<file path="src/rtl/b_dly_code_ctrl.sv">
// Delay-code controller: slews the applied {coarse, fine} code toward a target, one LSB per STEP_CYC cycles.
// Define DLY_CTRL_THERM_EN to add the registered fine thermometer output o_sel_fine.
module b_dly_code_ctrl #(
    parameter int unsigned FINE_BITS   = 6,
    parameter int unsigned COARSE_BITS = 3,
    parameter int unsigned STEP_CYC    = 4,
    parameter logic [FINE_BITS+COARSE_BITS-1:0] RST_CODE = '0
) (
    input  logic                              i_clk,
    input  logic                              i_rstn,
    input  logic                              i_tgt_vld,
    output logic                              o_tgt_rdy,
    input  logic [FINE_BITS+COARSE_BITS-1:0]  i_tgt_code,
    input  logic                              i_freeze,
    output logic [FINE_BITS+COARSE_BITS-1:0]  o_dly_sel,
`ifdef DLY_CTRL_THERM_EN
    output logic [2**FINE_BITS-1:0]           o_sel_fine,
`endif
    output logic                              o_busy,
    output logic                              o_done
);

    localparam int unsigned W     = FINE_BITS + COARSE_BITS;
    localparam int unsigned CNT_W = (STEP_CYC > 1) ? $clog2(STEP_CYC) : 1;
    localparam logic [CNT_W-1:0] CNT_MAX = CNT_W'(STEP_CYC - 1);

    localparam logic [1:0] S_IDLE = 2'd0;
    localparam logic [1:0] S_RUN  = 2'd1;
    localparam logic [1:0] S_DONE = 2'd2;

    logic [1:0]       state, state_nxt;
    logic [W-1:0]     tgt, tgt_nxt;
    logic [W-1:0]     code_nxt;
    logic [CNT_W-1:0] cnt, cnt_nxt;

`ifdef DLY_CTRL_THERM_EN
    localparam int unsigned T = 1 << FINE_BITS;

    function automatic logic [T-1:0] therm(input logic [FINE_BITS-1:0] f);
        logic [T-1:0] t;
        t = '0;
        for (int unsigned k = 0; k < T; k++) begin
            t[k] = (k < 32'(f));
        end
        return t;
    endfunction
`endif

    assign o_tgt_rdy = (state == S_IDLE);

    always_comb begin
        state_nxt = state;
        tgt_nxt   = tgt;
        cnt_nxt   = cnt;
        code_nxt  = o_dly_sel;
        case (state)
            S_IDLE: begin
                if (i_tgt_vld) begin
                    tgt_nxt   = i_tgt_code;
                    cnt_nxt   = '0;
                    state_nxt = (i_tgt_code == o_dly_sel) ? S_DONE : S_RUN;
                end
            end
            S_RUN: begin
                if (!i_freeze) begin
                    if (cnt != CNT_MAX) begin
                        cnt_nxt = cnt + 1'b1;
                    end else begin
                        // Single W-bit add/sub lets fine carry/borrow flow into coarse.
                        cnt_nxt  = '0;
                        code_nxt = (tgt > o_dly_sel) ? o_dly_sel + 1'b1 : o_dly_sel - 1'b1;
                        if (code_nxt == tgt) begin
                            state_nxt = S_DONE;
                        end
                    end
                end
            end
            S_DONE:  state_nxt = S_IDLE;
            default: state_nxt = S_IDLE;
        endcase
    end

    always_ff @(posedge i_clk or negedge i_rstn) begin
        if (!i_rstn) begin
            state      <= S_IDLE;
            tgt        <= '0;
            cnt        <= '0;
            o_dly_sel  <= RST_CODE;
            o_busy     <= 1'b0;
            o_done     <= 1'b0;
`ifdef DLY_CTRL_THERM_EN
            o_sel_fine <= therm(RST_CODE[FINE_BITS-1:0]);
`endif
        end else begin
            state      <= state_nxt;
            tgt        <= tgt_nxt;
            cnt        <= cnt_nxt;
            o_dly_sel  <= code_nxt;
            o_busy     <= (state_nxt == S_RUN);
            o_done     <= (state_nxt == S_DONE);
`ifdef DLY_CTRL_THERM_EN
            o_sel_fine <= therm(code_nxt[FINE_BITS-1:0]);
`endif
        end
    end

endmodule
</file>
<file path="config.mk">
export PLATFORM = asap7
export DESIGN_NAME = b_dly_code_ctrl
export DESIGN_NICKNAME = d
export VERILOG_FILES = /design/src/rtl/b_dly_code_ctrl.sv
export SDC_FILE = /design/constraint.sdc
export NUM_CORES = 1
export LEC_CHECK = 0
export BUFFER_PORTS_ARGS = -buffer_cell BUFx2_ASAP7_75t_R
export CAP_MARGIN = 0
export CORE_UTILIZATION = 45
export CORNER = BC
export CTS_BUF_LIST = BUFx4_ASAP7_75t_R BUFx8_ASAP7_75t_R
export CTS_CLUSTER_DIAMETER = 40
export DETAILED_ROUTE_END_ITERATION = 8
export GPL_TIMING_DRIVEN = 0
export PLACE_DENSITY = 0.67
export SETUP_SLACK_MARGIN = 30.0
export SLEW_MARGIN = 25
export SYNTH_ARGS = -nofsm -noshare
export SYNTH_HDL_FRONTEND = slang
export SYNTH_SLANG_ARGS = --single-unit
</file>
<file path="constraint.sdc">
# times in ps, capacitances in fF
create_clock -name i_clk -period 490 [get_ports i_clk]
set_input_delay 98 -clock i_clk [delete_from_list [all_inputs] [get_ports i_clk]]
set_output_delay 98 -clock i_clk [all_outputs]
set_load 10 [all_outputs]
</file>
==> flow_summary.toml, run 1 <==
[status]
status = "finished, final reports clean"

[detailed_routing]
postRouteAntennaNets = 0
drcViolationCount = 0
vias_per_cell = 6.48
wl_um = 533
first_pass_iters = 2
vias = 1937
wl_per_cell_um = 1.78
drt_iter0_markers = 22

[timing]
finClkSkew_ps = 2.76
max_freq_mhz = 2330
hold_viol = 0
worst_pin_slew_ps = 73.9
rsz0062_at_grt = "false"
finalSetupViolCount = 0
fin_crit_ps = 429
maxSlewHeadroom_pct = 76.9
slew_violations = 0
setup-tns-final_ps = 0
fin_crit_sh_pct = 87.5

[cts]
cts_setup_buffers = 0
postCtsHoldBufs = 0
cts_made_buffers = 3
cts_resized = 0
clk_pin_slew_worst_paths_ps = 18
cts_buffer_depth = 2
cts_sinks = 22
cts_tree = "built"
insertion_delay_ps = 40
htreeDepth = 1
cts-root-buf = "BUFx4"

[power]
power_density_mw_per_mm2 = 20100
ir_drop_mv = 3.00
sw_frac_of_total_pct = 45.8
total_leakage_power_nw = 17.4
finalPower_uw = 622
intPower_uw = 337
power_frac_seq_pct = 23.0
power_switching_uw = 285
comb_power_share_pct = 71.3
clockPowerShare_pct = 5.7

[synthesis]
synth-seq-area-share_pct = 31.7
yosys.area.top_type_share_pct = 31.7
ys_ff_latch = 22
ys_warn_count = 1
yosysTopAreaCell = "DFFASRHQNx1"
ys_top_cells_by_area = "DFFASRHQNx1, XNOR2x2, AO21x1"
synthFlopType = "DFFASRHQNx1"
yosysUniqueCellTypes = 36
avgSynthCellArea_um2 = 0.135
syn_inst = 195
syn-cell-area_um2 = 26.3
ys_async_sr_fraction_pct = 100

[setup_path]
r2r_setup_slack_ps = 61
worstSetupEndpointType = "flip-flop"
critPathMaxFanout = 10
worstSetupPathType = "flip-flop to flip-flop"
cp.required_ps = 518
r2r_start = "tgt[3]"
reg2reg_depth = 16
worstPathArrival_ps = 457
cp-start-kind = "flip-flop"
timing.rr.end = "o_done"

[global_route]
grt_pass1_vias = 1810
gr-total-overflow = 0
grtUsageTotal_pct = 7.52
grt_max_degree = 23
grt_pass1_wl_um = 858

[cells_and_area]
ff_latch_area_um2 = 8.34
drive_gt1_share_pct = 42.8
final_nets = 259
final_cell_mix = "BUFx2, XNOR2x2, INVx1, DFFASRHQNx1, TIEHIx1"
antenna_cells = 0
multi_input_area_um2 = 16.0
fillers = 343
area_growth_pct = 17.5
layout_commonest_cell = "BUFx2"

[placement]
dpl.hpwl_um = 420
port_buffers = 24
gp_congestion = 0.512

[min_path]
hold_end = "cnt[1]"
worstHoldPathCells = 1
hold_class = "flip-flop to flip-flop"
hp-start = "cnt[1]"

[job]
cap_violations = 0

[floorplan]
ios = 25
core_um2 = 57.6
initial_core_util_pct = 45.8
die_w_um = 9.65
die_area_um2 = 93.1
dieHeight_um = 9.65
std_cell_rows = 28
[cells by family after synthesis]
family                     count (synthesis)  share of synthesized area, %
AOI/OAI and AO/OA                         41                          17.8
xor gates and xnor gates                  32                          19.6
adders and majority gates                  1                         0.775
buffers and inverters                     35                          7.36
DFF                                       22                          31.7
other                                      1                         0.166
and+or+nand+nor                           63                          22.7
[cell type report]
cell class	count	area share [%]
tie	22	3.11
timing repair buffer	24	5.65
clock buffer	3	0.989
inverter	26	4.00
multi-input combinational	137	51.8
buffer	9	2.26
tap	56	5.28
sequential	22	26.9
[power by group through the flow]
stage          Clock [mW]  Sequential (mW)  Combinational (mW)
4_1_cts            0.0360            0.143               0.443
6_report           0.0356            0.143               0.443
3_3_place_gp            0            0.144               0.442
2_1_floorplan           0            0.140               0.391
5_1_grt            0.0372            0.146               0.458
3_5_place_dp            0            0.145               0.441
[cell usage after synthesis, types with 2 or more instances]
library cell,number
BUFx2,6
INVx1,22
OR2x2,2
NAND2x1,8
NOR2x1,11
DFFASRHQNx1,22
OR4x1,8
AND4x1,6
XNOR2x1,2
AND3x1,4
OA211x2,5
OAI21x1,2
AO21x1,12
AOI21x1,2
XNOR2x2,25
OA22x2,2
INVx2,2
OR3x1,5
OAI22x1,2
AND2x2,11
OR5x1,6
XOR2x2,5
OA21x2,10
BUFx3,3
[stage by stage]
step	instance area, um2	setup WS [ps]	std cells	utilization, %	hold slack [ps]
6_report	31.0	61.1	299	53.8	45.5
5_1_grt	31.0	50.8	299	53.8	47.1
4_1_cts	31.0	63.1	299	53.8	45.5
3_5_place_dp	30.6	65.5	296	53.2	45.3
3_3_place_gp	30.6	66.0	296	53.2	45.4
2_1_floorplan	27.3	92.4	216	-	43.0
[layer usage]
metal / track usage, % / vias to the layer above / wire length [um]
M3: 15.8 / 100 / 270
M4: 1.68 / 18 / 39
M1: - / 737 / -
M2: 16.9 / 1082 / 205
M5: 1.99 / 0 / 18
M7: 0 / - / 0
M6: 0 / 0 / 0
[registers in the layout, indices dropped and copies added (netlist names)]
| signal | flops |
|---|---|
| state | 1 |
| cnt | 2 |
| tgt | 9 |
| o_done | 1 |
| o_dly_sel | 9 |
[critical path, cell delays in order, from the launching register on]
cell,delay [ps]
DFFASRHQNx1,61
XNOR2x2,30
OA211x2,26
AND4x1,15
OA22x2,26
NOR2x2,23
INVx4,12
FAx1,30
INVx1,17
OR4x1,33
NOR2x1,9
OA21x2,17
AOI21x1,10
XNOR2x2,22
OR5x1,33
OR5x1,36
OAI22x1,14
[how the worst max path moves through the flow]
stage                  from  cells past startpoint      to  slack (ps)
5_1_grt              tgt[3]                     16  o_done          51
2_1_floorplan  o_dly_sel[2]                     16  o_done          92
3_3_place_gp         tgt[3]                     16  o_done          66
4_1_cts              tgt[3]                     16  o_done          63
3_5_place_dp         tgt[3]                     16  o_done          66
6_report             tgt[3]                     16  o_done          61
(Power assumes the default switching activity.)
==> run 2: changes to the inputs <==
--- a/config.mk
+++ b/config.mk
@@ -7,6 +7,7 @@
 export LEC_CHECK = 0
 export BUFFER_PORTS_ARGS = -buffer_cell BUFx2_ASAP7_75t_R
 export CAP_MARGIN = 0
+export CORE_ASPECT_RATIO = 0.5
 export CORE_UTILIZATION = 45
 export CORNER = BC
 export CTS_BUF_LIST = BUFx4_ASAP7_75t_R BUFx8_ASAP7_75t_R
==> run 2 against run 1 <==
Combinational power barely moved. Total power grew 0.28%. Final area is 1.5% lower. Critical endpoint unchanged. Die area grew 2.0%. Non-clock buffer count unchanged. Worst setup slack lost 2.2 ps. Cell count shrank 5.7%.
==> flow_summary.toml, run 2 (synthesis results as in run 1) <==
[status]
status = "finished, final reports clean"

[cts]
cts_tree = "built"
clk_pin_slew_worst_paths_ps = 20
cts_setup_buffers = 0
insertion_delay_ps = 41
postCtsHoldBufs = 0
cts-root-buf = "BUFx4"
htreeDepth = 1
cts_made_buffers = 3
cts_buffer_depth = 2
cts_sinks = 22
cts_resized = 0

[detailed_routing]
vias = 1956
wl_um = 532
vias_per_cell = 6.94
dr_wl_m3_um = 229
drt_iter0_markers = 51
first_pass_iters = 2
wl_per_cell_um = 1.89
drcViolationCount = 0
postRouteAntennaNets = 0
wl_m2_um = 221
wl_m4_um = 62

[setup_path]
worstPathArrival_ps = 458
r2r_setup_slack_ps = 59
worstSetupEndpointType = "flip-flop"
reg2reg_depth = 16
cp.required_ps = 517
critPathMaxFanout = 10
cp-start-kind = "flip-flop"
timing.rr.end = "o_done"
worstSetupPathType = "flip-flop to flip-flop"
r2r_start = "tgt[3]"
worstSetupStartpoint = "tgt[3]"

[floorplan]
initial_core_util_pct = 47.8
core_um2 = 55.1
dieHeight_um = 7.41
die_area_um2 = 95.0
die_w_um = 12.8
ios = 25
std_cell_rows = 19

[placement]
dpl.hpwl_um = 418
gp_congestion = 0.588
port_buffers = 24

[cells_and_area]
layout_commonest_cell = "BUFx2"
reg_top3 = "o_dly_sel: 9 flops, tgt: 9 flops, cnt: 2 flops"
antenna_cells = 0
ff_latch_area_um2 = 8.34
multi_input_area_um2 = 16.0
final_cell_mix = "BUFx2, XNOR2x2, INVx1, DFFASRHQNx1, TIEHIx1"
final_core_util_pct = 55.3
final_nets = 259
drive_gt1_share_pct = 43.0
area_growth_pct = 15.8
fillers = 330

[global_route]
grt_pass1_wl_um = 868
gr-total-overflow = 0
grt_pass1_vias = 1800
grt_max_degree = 23
grtUsageTotal_pct = 7.06

[timing]
max_freq_mhz = 2320
slew_violations = 0
fin_crit_ps = 431
fin_crit_sh_pct = 88.0
worst_pin_slew_ps = 76.5
rsz0062_at_grt = "false"
hold_viol = 0
finClkSkew_ps = 2.61
maxSlewHeadroom_pct = 76.1
setup-tns-final_ps = 0
finalSetupViolCount = 0

[min_path]
hold_class = "flip-flop to flip-flop"
hp-start = "state[0]"
hold_end = "cnt[1]"
worstHoldPathCells = 1

[job]
cap_violations = 0

[power]
ir_drop_mv = 6.96
power_density_mw_per_mm2 = 20400
total_leakage_power_nw = 17.4
==> run 2: worst max path at each step <==
stage / depth (start not counted) / end
final: 16 / o_done
after global routing: 16 / o_done
after CTS: 16 / o_done
after detailed placement: 16 / o_done
after global placement: 16 / o_done
after floorplan: 16 / o_done
==> run 2: layer usage <==
metal	global-route usage [%]	share of wire, %	up-vias
M4	2.18	12	23
M2	18.3	42	1065
M5	1.88	3.8	0
M6	0	0	0
M1	-	-	737
M7	0	0	-
M3	12.4	43	131
==> run 2: critical path, cell delays in order (launching register included) <==
cell and delay (ps):
DFFASRHQNx1 59, XNOR2x2 29, OA211x2 27, AND4x1 15
OA22x2 26, NOR2x2 23, INVx4 12, FAx1 32
INVx1 18, OR4x1 33, NOR2x1 8, OA21x2 17
AOI21x1 9, XNOR2x2 22, OR5x1 32, OR5x1 36
OAI22x1 15
==> run 2: area by class of cell <==
class                           instances  share of cell area (%)
Inverter                               26                    4.06
Clock buffer                            3                    1.00
Tie cell                               22                    3.15
Buffer                                  9                    2.29
Tap cell                               38                    3.63
Timing Repair Buffer                   24                    5.74
Clock inverter                          1                   0.239
Multi-Input combinational cell        137                    52.5
Sequential cell                        22                    27.3
==> run 2: metrics by stage <==
stage               area, um2  hold slack, ps  total power, mW  setup slack, ps  cells
CTS                      30.5            45.7            0.623             60.7    282
global route             30.5            47.6            0.644             45.3    282
global placement         30.1            44.8            0.583             65.5    278
floorplan                27.3            43.0            0.531             92.4    216
detailed placement       30.1            45.5            0.585             64.7    278
finish                   30.5            45.6            0.623             59.0    282
==> run 2: power breakdown <==
part	switching, mW	internal [mW]	total [mW]	leakage (nW)
combinational	0.227	0.214	0.442	14.6
clock	0.0234	0.0159	0.0394	0.277
sequential	0.0349	0.107	0.142	2.57
total	0.286	0.338	0.623	17.4
==> run 3: changes to the inputs <==
--- a/config.mk
+++ b/config.mk
@@ -5,16 +5,17 @@
 export SDC_FILE = /design/constraint.sdc
 export NUM_CORES = 1
 export LEC_CHECK = 0
+export ABC_AREA = 1
 export BUFFER_PORTS_ARGS = -buffer_cell BUFx2_ASAP7_75t_R
 export CAP_MARGIN = 0
 export CORE_ASPECT_RATIO = 0.5
-export CORE_UTILIZATION = 45
+export CORE_UTILIZATION = 55
 export CORNER = BC
 export CTS_BUF_LIST = BUFx4_ASAP7_75t_R BUFx8_ASAP7_75t_R
 export CTS_CLUSTER_DIAMETER = 40
 export DETAILED_ROUTE_END_ITERATION = 8
 export GPL_TIMING_DRIVEN = 0
-export PLACE_DENSITY = 0.67
+export PLACE_DENSITY = 0.77
 export SETUP_SLACK_MARGIN = 30.0
 export SLEW_MARGIN = 25
 export SYNTH_ARGS = -nofsm -noshare
==> run 3 against run 2 <==
Total power down 42%. Worst setup slack got worse by 7.8 ps. Non-clock buffer count rose by 7. Core utilization increased by 9.0 points. Cell count grew 58%. Highest routed layer unchanged.
==> flow_summary.toml, run 3 <==
[detailed_routing]
wl_um = 842
vias_per_cell = 6.96
drcViolationCount = 0
wl_m4_um = 74
drt_iter0_markers = 75
wl_m2_um = 329
vias = 3106
postRouteAntennaNets = 0
dr_wl_m3_um = 414
first_pass_iters = 4
wl_per_cell_um = 1.89

[synthesis]
ys_async_sr_fraction_pct = 100
syn_inst = 353
synth-seq-area-share_pct = 19.3
yosysTopAreaCell = "DFFASRHQNx1"
ys_top_cells_by_area = "DFFASRHQNx1, NOR2x1, AOI21x1"
synthFlopType = "DFFASRHQNx1"
avgSynthCellArea_um2 = 0.123
yosys.area.top_type_share_pct = 19.3
ys_ff_latch = 22
yosysUniqueCellTypes = 36
ys_warn_count = 1
syn-cell-area_um2 = 43.3
synthTopCellsByCount = "NOR2x1, AOI21x1, NAND2x1"
synth_most_common_cell = "NOR2x1"

[power]
power_density_mw_per_mm2 = 7520
ir_drop_mv = 3.14
total_leakage_power_nw = 30.9
finalPower_uw = 359

[timing]
slew_violations = 0
setup-tns-final_ps = 0
hold_viol = 0
finalSetupViolCount = 0
finClkSkew_ps = 2.35
maxSlewHeadroom_pct = 77.4
rsz0062_at_grt = "false"
max_freq_mhz = 2280
fin_crit_sh_pct = 89.6
worst_pin_slew_ps = 72.3
whs_ps = 38.8
fin_crit_ps = 439

[cells_and_area]
final_nets = 417
final_cell_mix = "NOR2x1, NAND2x1, AOI21x1"
layout_commonest_cell = "NOR2x1"
antenna_cells = 0
drive_gt1_share_pct = 26.6
fin_cells = 446
reg_top3 = "o_dly_sel: 9 flops, tgt: 9 flops, cnt: 2 flops"
final_core_util_pct = 64.4
area_growth_pct = 10.2

[floorplan]
std_cell_rows = 22
die_w_um = 14.5
dieHeight_um = 8.27
initial_core_util_pct = 58.4
ios = 25
die_area_um2 = 120
core_um2 = 74.1

[cts]
cts_setup_buffers = 0
cts_tree = "built"
cts-root-buf = "BUFx4"
cts_resized = 0
clk_pin_slew_worst_paths_ps = 18
htreeDepth = 1
insertion_delay_ps = 40
postCtsHoldBufs = 0
cts_sinks = 22
cts_made_buffers = 3
cts_buffer_depth = 2

[placement]
gp_congestion = 0.569
dpl.hpwl_um = 717
dp.cells = 442
port_buffers = 24

[setup_path]
worstPathArrival_ps = 467
worstSetupPathType = "flip-flop to flip-flop"
cp.required_ps = 518
worstSetupEndpointType = "flip-flop"
cp-start-kind = "flip-flop"
critPathMaxFanout = 10
reg2reg_depth = 19
r2r_setup_slack_ps = 51

[global_route]
grt_pass1_wl_um = 1390
grt_pass1_vias = 2936
gr-total-overflow = 0
grtUsageTotal_pct = 9.00
grt_max_degree = 23

[status]
status = "finished, final reports clean"

[min_path]
worstHoldPathCells = 1
hold_class = "flip-flop to flip-flop"

[job]
cap_violations = 0
==> run 3: changes by cell type after synthesis, sizes merged, moves of 6 or more <==
cell   previous run  this run
XOR2              5        24
OA21             10         3
AO21             12        25
NAND2             8        49
NAND3             0        14
OR5               6         0
OR4               8         1
AND3              4        11
BUF               9        16
NOR2             12        58
OAI21             2        30
XNOR2            27         4
AOI21             2        37
INV              26        41
==> run 3: stage by stage <==
stage               cell area [um2]  worst slack, ps
finish                         47.7             51.2
global route                   47.7             33.8
CTS                            47.7             56.3
detailed placement             47.2             58.2
global placement               47.2             62.1
floorplan                      44.2             87.4
==> run 3: cell type report <==
| class | instances | area, um2 |
|---|---|---|
| buffer | 16 | 1.84 |
| clock buffer | 4 | 0.481 |
| fill | 398 | 26.4 |
| inverter | 41 | 2.23 |
| multi-input combinational | 273 | 30.8 |
| sequential | 22 | 8.34 |
| tap | 44 | 1.28 |
| tie | 22 | 0.962 |
| timing repair buffer | 24 | 1.75 |
==> run 3: report_power, final <==
group | switching (mW) | internal, mW | leakage, nW
clock | 0.0211 | 0.0239 | 0.381
combinational | 0.151 | 0.0860 | 27.9
sequential | 0.0103 | 0.0661 | 2.59
total | 0.183 | 0.176 | 30.9
==> run 3: final timing paths <==
check / startpoint / endpoint
hold reg to reg: cnt[1] / cnt[1]
min in group asynchronous: i_rstn / tgt[2]
max in group asynchronous: i_rstn / o_dly_sel[6]
hold / removal: cnt[1] / cnt[1]
setup / recovery: tgt[8] / o_done
setup reg to reg: tgt[8] / o_done
==> run 3: logic make-up (layout without fill, tap and decap cells) <==
group | after synthesis | in the layout | share of synthesized area (%)
and+or+nand+nor | 146 | 146 | 35.4
AOI/OAI and AO/OA | 98 | 98 | 24.8
buffers and inverters | 57 | 85 | 9.40
xor gates and xnor gates | 28 | 28 | 10.5
DFF | 22 | 22 | 19.3
adders and majority gates | 1 | 1 | 0.472
other | 1 | 22 | 0.101
==> run 3: routing by layer <==
layer / vias up / share of wire [%] / global-route usage [%]
M7: - / 0 / 0
M6: 0 / 0 / 0
M5: 0 / 2.7 / 1.55
M4: 20 / 8.8 / 1.85
M3: 187 / 49 / 18.3
M2: 1693 / 39 / 21.6
M1: 1206 / - / -
==> run 3: critical path: stages, from the launching register on <==
cell and delay, ps:
DFFASRHQNx1 63, INVx2 19, NOR2x1 15, INVx1 10
OAI21x1 8, OAI21x1 12, AOI21x1 27, OAI21x1 39
BUFx6f 29, FAx1 19, BUFx2 27, OAI21x1 24
OAI21x1 33, NAND2x2 16, NAND2x2 14, NAND2x2 10
NAND2x2 11, XOR2x1 18, NAND3x1 10, OAI21x1 9
